--- config.mk ---
export PLATFORM = ihp-sg13g2
export DESIGN_NAME = palette_update_ctrl
export DESIGN_NICKNAME = d
export VERILOG_FILES = /design/src/rtl/palette_update_ctrl_pkg.sv /design/src/rtl/palette_update_ctrl_bank.sv /design/src/rtl/palette_update_ctrl.sv
export SDC_FILE = /design/constraint.sdc
export NUM_CORES = 1
export LEC_CHECK = 0
export ABC_AREA = 1
export BUFFER_PORTS_ARGS = -buffer_cell sg13g2_buf_2
export CAP_MARGIN = 30
export CORE_MARGIN = 20
export CORE_UTILIZATION = 55
export CTS_CLUSTER_SIZE = 6
export DETAILED_ROUTE_END_ITERATION = 6
export GPL_ROUTABILITY_DRIVEN = 0
export PLACE_DENSITY = 0.75
export SLEW_MARGIN = 0
export SYNTH_ARGS = -nofsm -noshare
export SYNTH_HDL_FRONTEND = slang
export SYNTH_HIERARCHICAL = 1
export SYNTH_SLANG_ARGS = --single-unit
--- constraint.sdc ---
create_clock -name clk_i -period 1.95 [get_ports clk_i]
set_clock_uncertainty 0.15 [all_clocks]
set_input_delay 0.39 -clock clk_i [delete_from_list [all_inputs] [get_ports clk_i]]
set_output_delay 0.39 -clock clk_i [all_outputs]
set_load 0.01 [all_outputs]
--- src/rtl/palette_update_ctrl_pkg.sv ---
// Shared types and helpers for the run-time palette controller.
package palette_update_ctrl_pkg;

  typedef enum logic [1:0] {
    MODE_640X480X1BPPX60HZ = 2'd0,
    MODE_640X480X2BPPX60HZ = 2'd1,
    MODE_640X480X3BPPX60HZ = 2'd2,
    MODE_640X480X4BPPX60HZ = 2'd3
  } video_mode_e;

  localparam int PALETTE_COLOR_BIT_SIZE = 12;

  typedef enum logic [1:0] {
    PAL_CTRL_IDLE  = 2'd0,
    PAL_CTRL_ARMED = 2'd1,
    PAL_CTRL_COPY  = 2'd2,
    PAL_CTRL_DONE  = 2'd3
  } pal_ctrl_state_e;

  // Bits per pixel for a video mode; the 4 bpp mode exists but is not
  // supported by the palette controller.
  function automatic int GET_BPP(input video_mode_e mode);
    case (mode)
      MODE_640X480X1BPPX60HZ: return 1;
      MODE_640X480X2BPPX60HZ: return 2;
      MODE_640X480X3BPPX60HZ: return 3;
      default:                return 4;
    endcase
  endfunction

endpackage

--- src/rtl/palette_update_ctrl_bank.sv ---
// Palette register file: async clear, one synchronous write port and one
// combinational read port. Used for both the shadow and the active palette.
module palette_update_ctrl_bank #(
  parameter int AW    = 3,
  parameter int W     = 12,
  parameter int DEPTH = 2 ** AW
) (
  input  logic          clk_i,
  input  logic          rst_ni,
  input  logic          wr_en,
  input  logic [AW-1:0] wr_addr,
  input  logic [W-1:0]  wr_data,
  input  logic [AW-1:0] rd_addr,
  output logic [W-1:0]  rd_data
);

  logic [W-1:0] mem [DEPTH];

  // Storage: cleared on reset, one entry written per enabled clock.
  always_ff @(posedge clk_i or negedge rst_ni) begin
    if (!rst_ni) begin
      for (int i = 0; i < DEPTH; i++) begin
        mem[i] <= '0;
      end
    end else if (wr_en) begin
      mem[wr_addr] <= wr_data;
    end
  end

  assign rd_data = mem[rd_addr];

endmodule

--- src/rtl/palette_update_ctrl.sv ---
// Run-time palette controller: host fills a shadow palette, a commit copies
// it into the active palette one entry per cycle starting at the next
// vblank rising edge so a visible frame never tears.
//
// state | meaning
// IDLE  | host writes accepted, waiting for commit
// ARMED | commit taken, waiting for a vblank rising edge
// COPY  | active[idx] <= shadow[idx], one entry per cycle
// DONE  | one-cycle completion pulse
module palette_update_ctrl
  import palette_update_ctrl_pkg::*;
#(
  parameter video_mode_e MODE    = MODE_640X480X3BPPX60HZ,
  parameter int          COLOR_W = PALETTE_COLOR_BIT_SIZE,
  localparam int         BPP     = GET_BPP(MODE),
  localparam int         N       = 2 ** BPP
) (
  input  logic               clk_i,
  input  logic               rst_ni,
  input  logic               vblank_i,
  input  logic               wr_valid_i,
  output logic               wr_ready_o,
  input  logic [BPP-1:0]     wr_index_i,
  input  logic [COLOR_W-1:0] wr_color_i,
  input  logic               commit_i,
  output logic               commit_pending_o,
  output logic               busy_o,
  output logic               done_o,
  input  logic [BPP-1:0]     color_select_i,
  output logic [COLOR_W-1:0] color_o
);

  // One spare bit so the index cannot wrap before the terminal compare.
  localparam int             IDX_W    = BPP + 1;
  localparam logic [BPP:0]   IDX_LAST = IDX_W'(N - 1);

  if (BPP < 1 || BPP > 3) begin : g_bpp_check
    $error("palette_update_ctrl: unsupported bits per pixel %0d (must be 1..3)", BPP);
  end

  pal_ctrl_state_e      state;
  logic [BPP:0]         copy_idx;
  logic                 vblank_q;
  logic                 vblank_rise;
  logic                 shadow_wr;
  logic                 active_wr;
  logic [COLOR_W-1:0]   shadow_rd;

  assign vblank_rise = vblank_i & ~vblank_q;
  assign shadow_wr   = wr_valid_i & wr_ready_o;
  assign active_wr   = (state == PAL_CTRL_COPY);

  palette_update_ctrl_bank #(
    .AW (BPP),
    .W  (COLOR_W)
  ) u_shadow (
    .clk_i   (clk_i),
    .rst_ni  (rst_ni),
    .wr_en   (shadow_wr),
    .wr_addr (wr_index_i),
    .wr_data (wr_color_i),
    .rd_addr (copy_idx[BPP-1:0]),
    .rd_data (shadow_rd)
  );

  palette_update_ctrl_bank #(
    .AW (BPP),
    .W  (COLOR_W)
  ) u_active (
    .clk_i   (clk_i),
    .rst_ni  (rst_ni),
    .wr_en   (active_wr),
    .wr_addr (copy_idx[BPP-1:0]),
    .wr_data (shadow_rd),
    .rd_addr (color_select_i),
    .rd_data (color_o)
  );

  // Commit sequencing with registered status outputs.
  always_ff @(posedge clk_i or negedge rst_ni) begin
    if (!rst_ni) begin
      state            <= PAL_CTRL_IDLE;
      copy_idx         <= '0;
      vblank_q         <= 1'b0;
      wr_ready_o       <= 1'b1;
      commit_pending_o <= 1'b0;
      busy_o           <= 1'b0;
      done_o           <= 1'b0;
    end else begin
      vblank_q <= vblank_i;
      done_o   <= 1'b0;
      case (state)
        PAL_CTRL_IDLE: begin
          if (commit_i) begin
            state            <= PAL_CTRL_ARMED;
            wr_ready_o       <= 1'b0;
            commit_pending_o <= 1'b1;
          end
        end
        PAL_CTRL_ARMED: begin
          if (vblank_rise) begin
            state    <= PAL_CTRL_COPY;
            copy_idx <= '0;
            busy_o   <= 1'b1;
          end
        end
        PAL_CTRL_COPY: begin
          copy_idx <= copy_idx + 1'b1;
          if (copy_idx == IDX_LAST) begin
            state            <= PAL_CTRL_DONE;
            busy_o           <= 1'b0;
            commit_pending_o <= 1'b0;
            done_o           <= 1'b1;
          end
        end
        PAL_CTRL_DONE: begin
          state      <= PAL_CTRL_IDLE;
          wr_ready_o <= 1'b1;
        end
        default: begin
          state            <= PAL_CTRL_IDLE;
          wr_ready_o       <= 1'b1;
          commit_pending_o <= 1'b0;
          busy_o           <= 1'b0;
        end
      endcase
    end
  end

endmodule
==> summary.log, run 1 <==
qor: finish.final_cell_count_no_fill 1474
qor: route.via_count 8677
qor: synth.synth_warnings 5
qor: grt.grtUsageTotal 0.0900
qor: synth.synth.net_count 1329
qor: floorplan.fp.coreArea 33700 um2
qor: cts.clk_pin_slew 0.02 ns
qor: timing.max_freq 0.553 GHz
qor: finish.area_delta_synth_final 12.4%
qor: finish.antenna_cells 0
qor: pwr.seqPwrFrac 0.505
qor: cts.insertion_delay 0.30 ns
qor: grt.grt_max_degree 9
qor: pwr.swShare 0.257
qor: pwr.p_switching 4.45 mW
qor: finish.final_layout_size_suffix_gt1_frac 0.0855
qor: placed_design.pre_cts_slack 0.186 ns
qor: placed_design.hpwlAfterDp 24600 um
qor: floorplan.die_w 226 um
qor: floorplan.row_count 48
qor: grt.grt_pass1_wl 55900 um
qor: cts.setup_repair_bufs_after_cts 0
qor: timing.timing.setup.tns 0 ns
qor: floorplan.well_tap_count 0
qor: synth.top_cells_by_area_synth dfrbpq_1, nand2_1, o21ai_1
qor: route.vias_per_instance 5.89
qor: timing.max_slew.worst_pin.slew 0.247 ns
qor: worst_setup_path.cp_cell_sequence buf_2 > buf_1 > buf_1 > nor2_1 > nor2b_1 > nand2_1 > nand2_1 > nand2_1 > nand2_1 > buf_2
qor: cts.clock_tree.buffer_depth 3
qor: synth.number_of_flip_flops_and_latches_in_the_synthesized_netlist 203
qor: synth.synth_area 19100 um2
qor: pwr.ir_drop 0.0229 V
qor: finish.multi_input_area 7070 um2
qor: pwr.leakagePower 900 nW
qor: worst_setup_path.critPathLaunchType input pin
qor: worst_setup_path.max_stage_delay 0.19 ns
qor: synth.synth-seq-area-share 0.522
qor: worst_setup_path.crit_path_end_kind output pin
qor: pwr.power_density 809 nW/um2
qor: pwr.total_power 17.3 mW
qor: route.wl_metal2 17800 um
qor: route.detail_route.iter0.violations 369
qor: cts.numCtsBuffers 43
qor: finish.final_core_occ 0.635
qor: timing.finalWorstPathRequiredPeriod 1.81 ns
qor: finish.fillers 1735
qor: pwr.cellInternalPower 12.9 mW
qor: pwr.combinationalPowerShare 0.223
qor: timing.timing.final.max_slew_violations 0
qor: floorplan.die_area 51100 um2
qor: placed_design.dp.cells 1424
qor: finish.area.sequential 9940 um2
qor: timing.final_hold_viol_count 0
qor: worst_setup_path.crit_slowest_cell buf_1
qor: floorplan.y_dimension_of_the_die 226 um
qor: synth.syn-mean-instance-area 14.6 um2
qor: route.routed-wl-metal4 1000 um
qor: grt.grt_pass1_vias 8853
qor: synth.yosys.area.top_type dfrbpq_1
qor: cts.cts_htree_levels 3
qor: status.status complete, no violations
qor: pwr.clockPowerShare 0.272
qor: floorplan.io_pins 39
qor: cts.postCtsHoldBufs 0
qor: timing.max-slew-margin-rel 0.902
qor: worst_setup_path.cp_data_arrival_time 1.27 ns
qor: cts.clock_sinks 203
qor: cts.clk_root_buffer_cell buf_8
qor: worst_setup_path.timing.critical_path.mode_cell nand2_1
qor: grt.overflow_left_after_global_routing 0
qor: timing.fanout_violations 0
qor: timing.final_setup_violation_count 0
qor: floorplan.start_util 0.566
qor: worst_setup_path.critPathMaxFanout 8
qor: finish.layout.nets 1492
qor: worst_setup_path.cp_data_required_time 1.41 ns
qor: route.drt-wirelength-per-cell 23.1 um
qor: timing.final.setup.worst_slack 0.143 ns
qor: synth.synth.lib_cells_used.distinct 18
qor: synth.synth_cells 1306
qor: route.first_pass_iteration_count_of_the_detailed_router 5
qor: cts.cts_resized 0
qor: route.wl_metal3 15200 um
qor: timing.setup_repair_after_global_routing_missed_its_margin false
qor: worst_setup_path.timing_worst_setup_path_type in -> out
qor: worst_hold_path.worst_hold_path_type in -> reg
qor: placed_design.portBuffers 38
qor: route.drc 0
qor: grt.number_of_antenna_violations_at_the_first_check_in_global_routing 0
qor: cts.tritoncts built
qor: route.postRouteWirelength 34000 um
qor: synth.yosysTopAreaCellShare 0.522
qor: run.max_cap_violations 0
qor: timing.final.period_utilization 0.927
qor: route.drt.antenna.violating_nets 0
area by class of cell:
class / instances / area share
clock buffer: 49 / 0.0946
clock inverter: 1 / 0.000254
inverter: 162 / 0.0421
multi-input combinational: 873 / 0.330
sequential: 203 / 0.464
timing repair buffer: 186 / 0.0688
path summary, 6_finish.rpt:
check	from	endpoint	slack, ns	depth (start not counted)
worst max-delay path	color_select_i[2]	color_o[5]	0.14	10
worst min-delay path	vblank_i	vblank_q$_DFF_PN0_	0.04	1
worst max register to register	copy_idx[2]$_DFFE_PN0P_	u_active/mem[88]$_DFFE_PN0P_	0.32	10
worst min register to register	u_shadow/mem[94]$_DFFE_PN0P_	u_shadow/mem[94]$_DFFE_PN0P_	0.13	2
max in group asynchronous	rst_ni	u_active/mem[70]$_DFFE_PN0P_	0.89	4
min in group asynchronous	rst_ni	u_shadow/mem[65]$_DFFE_PN0P_	0.37	2
placed cells by master, fill, tap and decap left out, drive strengths merged:
cell type,synthesis,routed
nand3,53,53
nand2,459,459
nor2,57,57
nand2b,51,51
buf,68,235
inv,162,163
nor2b,32,32
a21oi,50,50
dfrbpq,203,203
o21ai,171,171
cell families (layout without fill, tap and decap cells):
| group | Yosys count | count (layout) | share of synthesized area |
|---|---|---|---|
| DFF | 203 | 203 | 0.522 |
| and+or+nand+nor | 652 | 652 | 0.266 |
| AOI/OAI and AO/OA | 221 | 221 | 0.105 |
| buffers and inverters | 230 | 398 | 0.107 |
state kept, by name, indices dropped and copies added (netlist names):
name / flops
u_active/mem: 96
u_shadow/mem: 96
copy_idx: 4
state: 2
busy_o: 1
commit_pending_o: 1
done_o: 1
vblank_q: 1
wr_ready_o: 1
metrics by stage:
step	hold slack, ns	instance area [um2]
finish	0.0376	21400
global route	0.00621	21400
CTS	0.0113	21400
detailed placement	0.129	19400
global placement	0.124	19400
floorplan	0.115	19100
routing by layer:
| metal | global-route usage | part of all wire | vias up |
|---|---|---|---|
| Metal5 | 0 | 0 | - |
| Metal4 | 0.000945 | 0.030 | 0 |
| Metal3 | 0.146 | 0.45 | 156 |
| Metal2 | 0.222 | 0.52 | 3985 |
| Metal1 | - | - | 4536 |
Yosys cell counts (all sizes together):
cell    instances
buf            68
o21ai         171
nand3          53
a21oi          50
nor2b          32
nand2b         51
nor2           57
nand2         459
inv           162
dfrbpq        203
worst max-delay path, delay by kind of cell:
kind	cells	cell delay [ns]
buffers and inverters	4	0.53
and+or+nand+nor	6	0.34
power by group through the flow:
stage                     combinational (mW)  clock (mW)  sequential [mW]
final                                   3.87        4.71             8.76
after global routing                    4.44        4.89             8.90
after CTS                               3.85        4.73             8.76
after detailed placement                3.80           0             8.79
after global placement                  3.68           0             8.76
after floorplan                         2.97           0             8.60
(Power assumes the default switching activity.)
==> inputs of run 2 (changes only) <==
--- a/config.mk
+++ b/config.mk
@@ -13,6 +13,7 @@
 export CTS_CLUSTER_SIZE = 6
 export DETAILED_ROUTE_END_ITERATION = 6
 export GPL_ROUTABILITY_DRIVEN = 0
+export HOLD_SLACK_MARGIN = 0.15
 export PLACE_DENSITY = 0.75
 export SLEW_MARGIN = 0
 export SYNTH_ARGS = -nofsm -noshare
==> constraint.sdc (replaced) <==
create_clock -name clk_i -period 2 [get_ports clk_i]
set_clock_uncertainty 0.15 [all_clocks]
set_input_delay 0.4 -clock clk_i [delete_from_list [all_inputs] [get_ports clk_i]]
set_output_delay 0.4 -clock clk_i [all_outputs]
set_load 0.01 [all_outputs]
==> run 2 against run 1 <==
Net effect: critical path type unchanged; largest cell class unchanged; final area increased by 8.5%; core utilization increased by 5.4 points; routed wire length increased by 7.0%; combinational power increased by 30%; power increased by 4.4%; worst setup slack improved by 0.018 ns; die area unchanged; clock-buffer cell count unchanged; sequential cell count unchanged.
==> summary.log, run 2 (synthesis gave the netlist of run 1 again) <==
qor: cts.tritoncts built
qor: pwr.leakagePower 833 nW [-7.4%]
qor: timing.timing.setup.tns 0 ns [unchanged]
qor: finish.final_core_occ 0.690 [+0.0542]
qor: floorplan.row_count 48 [unchanged]
qor: finish.final_area 23200 um2 [+8.5%]
qor: worst_setup_path.critical_path_buf_inv_count 4 [unchanged]
qor: floorplan.die_area 51100 um2 [unchanged]
qor: floorplan.die_w 226 um [unchanged]
qor: timing.max_slew.worst_pin.slew 0.269 ns [+0.0226 ns]
qor: route.drt.antenna.violating_nets 0 [unchanged]
qor: worst_setup_path.cp_data_required_time 1.45 ns [+0.04 ns]
qor: route.drc 0 [unchanged]
qor: grt.overflow_left_after_global_routing 0 [unchanged]
qor: placed_design.pre_cts_slack 0.180 ns [-0.00619 ns]
qor: route.first_pass_iteration_count_of_the_detailed_router 4 [-1]
qor: worst_setup_path.critPathLaunchType input pin
qor: cts.numCtsBuffers 43 [unchanged]
qor: worst_setup_path.critPathMaxFanout 8 [unchanged]
qor: timing.final_hold_viol_count 0 [unchanged]
qor: cts.insertion_delay 0.29 ns [about the same]
qor: pwr.total_power 18.1 mW [+4.4%]
qor: route.routed-wl-metal4 1330 um [+33%]
qor: finish.area_delta_synth_final 22.0%
qor: pwr.ir_drop 0.0151 V [-34%]
qor: cts.clock_tree.buffer_depth 3 [unchanged]
qor: placed_design.hpwlAfterDp 24700 um [+0.64%]
qor: timing.max_freq 0.544 GHz
qor: cts.setup_repair_bufs_after_cts 0 [unchanged]
qor: worst_setup_path.r2r_start copy_idx[0]$_DFFE_PN0P_
qor: worst_setup_path.timing_worst_setup_path_type in -> out
qor: route.via_count 9249 [+6.6%]
qor: floorplan.start_util 0.566 [unchanged]
qor: grt.grt_pass1_vias 9206 [+4.0%]
qor: timing.fanout_violations 0 [unchanged]
qor: finish.largest_registers u_active/mem (96), u_shadow/mem (96), copy_idx (4)
qor: finish.final_cell_count_no_fill 1585 [+7.5%]
qor: placed_design.dp.cells 1423 [-0.070%]
qor: timing.max-slew-margin-rel 0.893 [-0.00901]
qor: finish.layout.nets 1603 [+7.4%]
qor: timing.final.period_utilization 0.919
qor: finish.layout_common_cells nand2_1, dfrbpq_1, o21ai_1, inv_1, buf_1
qor: worst_hold_path.min_from u_active/mem[34]$_DFFE_PN0P_
qor: placed_design.place_area 19400 um2 [about the same]
qor: worst_setup_path.critPathLaunch color_select_i[2]
qor: grt.grtUsageTotal 0.0955 [+0.00552]
qor: cts.clk_pin_slew 0.02 ns [about the same]
qor: placed_design.portBuffers 38 [unchanged]
qor: timing.final.setup.worst_slack 0.161 ns [+0.0180 ns]
qor: floorplan.io_pins 39 [unchanged]
qor: finish.antenna_cells 0 [unchanged]
qor: finish.final_common_cell nand2_1
qor: grt.number_of_antenna_violations_at_the_first_check_in_global_routing 0 [unchanged]
qor: cts.cts_htree_levels 3 [unchanged]
qor: route.wl_metal2 19500 um [+9.5%]
qor: status.status complete, no violations
qor: timing.hold_slack 0.147 ns [+0.109 ns]
qor: floorplan.fp.coreArea 33700 um2 [unchanged]
qor: route.detail_route.iter0.violations 460 [+25%]
qor: finish.final_layout_size_suffix_gt1_frac 0.0814 [-0.00409]
qor: floorplan.y_dimension_of_the_die 226 um [unchanged]
qor: grt.grt_pass1_wl 59300 um [+6.2%]
qor: timing.final_setup_violation_count 0 [unchanged]
qor: timing.finalWorstPathRequiredPeriod 1.84 ns
qor: cts.clk_root_buffer_cell buf_8
qor: worst_setup_path.crit_slowest_cell buf_1
qor: worst_setup_path.cp_data_arrival_time 1.29 ns [+0.02 ns]
qor: finish.fillers 1578 [-9.0%]
qor: grt.grt_max_degree 9 [unchanged]
qor: worst_setup_path.crit_path_end_kind output pin
qor: floorplan.well_tap_count 0 [unchanged]
qor: pwr.power_density 778 nW/um2 [-3.8%]
qor: worst_setup_path.cp_cell_sequence buf_2 > buf_1 > buf_1 > nor2_1 > nor2b_1 > nand2_1 > nand2_1 > nand2_1 > nand2_1 > buf_2
qor: worst_setup_path.max_stage_delay 0.20 ns [about the same]
qor: route.postRouteWirelength 36400 um [+7.0%]
qor: run.max_cap_violations 0 [unchanged]
qor: timing.setup_repair_after_global_routing_missed_its_margin false
qor: route.highest-signal-layer Metal5
qor: cts.clock_sinks 203 [unchanged]
qor: worst_setup_path.timing.critical_path.mode_cell nand2_1
qor: timing.timing.final.max_slew_violations 0 [unchanged]
qor: worst_hold_path.worst_hold_path_type reg -> reg
qor: worst_setup_path.critPathTopFamily buffers and inverters
qor: route.drt-wirelength-per-cell 22.9 um [-0.47%]
qor: route.vias_per_instance 5.84 [-0.87%]
qor: route.wl_metal3 15600 um [+2.4%]
run 2: cell types whose count changed in the layout (fill, tap and decap cells not counted):
| cell | change |
|---|---|
| buf_2 | +3 |
| buf_1 | -4 |
| dlygate4sd3_1 | +112 |
run 2: final cells by class:
type | count | area (um2) | area share
clock inverters | 1 | 5.44 | 0.000234
flip-flops and latches | 203 | 9940 | 0.428
repair buffers | 297 | 3300 | 0.142
clock buffers | 49 | 2030 | 0.0872
inverters | 162 | 902 | 0.0388
multi-input cells | 873 | 7070 | 0.304
run 2: worst paths after layout:
path	to	slack, ns	cells past startpoint
setup / recovery	color_o[7]	0.16	10
hold / removal	u_active/mem[34]$_DFFE_PN0P_	0.15	2
setup reg to reg	commit_pending_o$_DFFE_PN0P_	0.30	8
hold reg to reg	u_active/mem[34]$_DFFE_PN0P_	0.15	2
max in group asynchronous	u_active/mem[6]$_DFFE_PN0P_	0.87	4
min in group asynchronous	u_shadow/mem[77]$_DFFE_PN0P_	0.22	1
run 2: routing by layer:
| metal | up-vias | GRT usage |
|---|---|---|
| Metal1 | 4775 | - |
| Metal2 | 4248 | 0.247 |
| Metal5 | - | 0 |
| Metal3 | 224 | 0.145 |
| Metal4 | 2 | 0.00129 |
run 2: what timing repair did:
item	CTS	global route
hold endpoints to repair	111	0
gates resized for setup	0	0
hold buffers	112	0
run 2: worst reg2reg max path, stage delays in order (launching register included):
cell	delay (ns)
dfrbpq_1	0.20
buf_2	0.16
buf_1	0.15
nand2_1	0.11
nor2b_1	0.10
nand3_1	0.20
nand2_1	0.07
nand2_1	0.05
dlygate4sd3_1	0.38
run 2: where the power goes:
part / switching [mW] / internal, mW / total [mW]
sequential: 0.558 / 7.94 / 8.50
clock: 1.34 / 3.22 / 4.56
combinational: 2.61 / 2.41 / 5.02
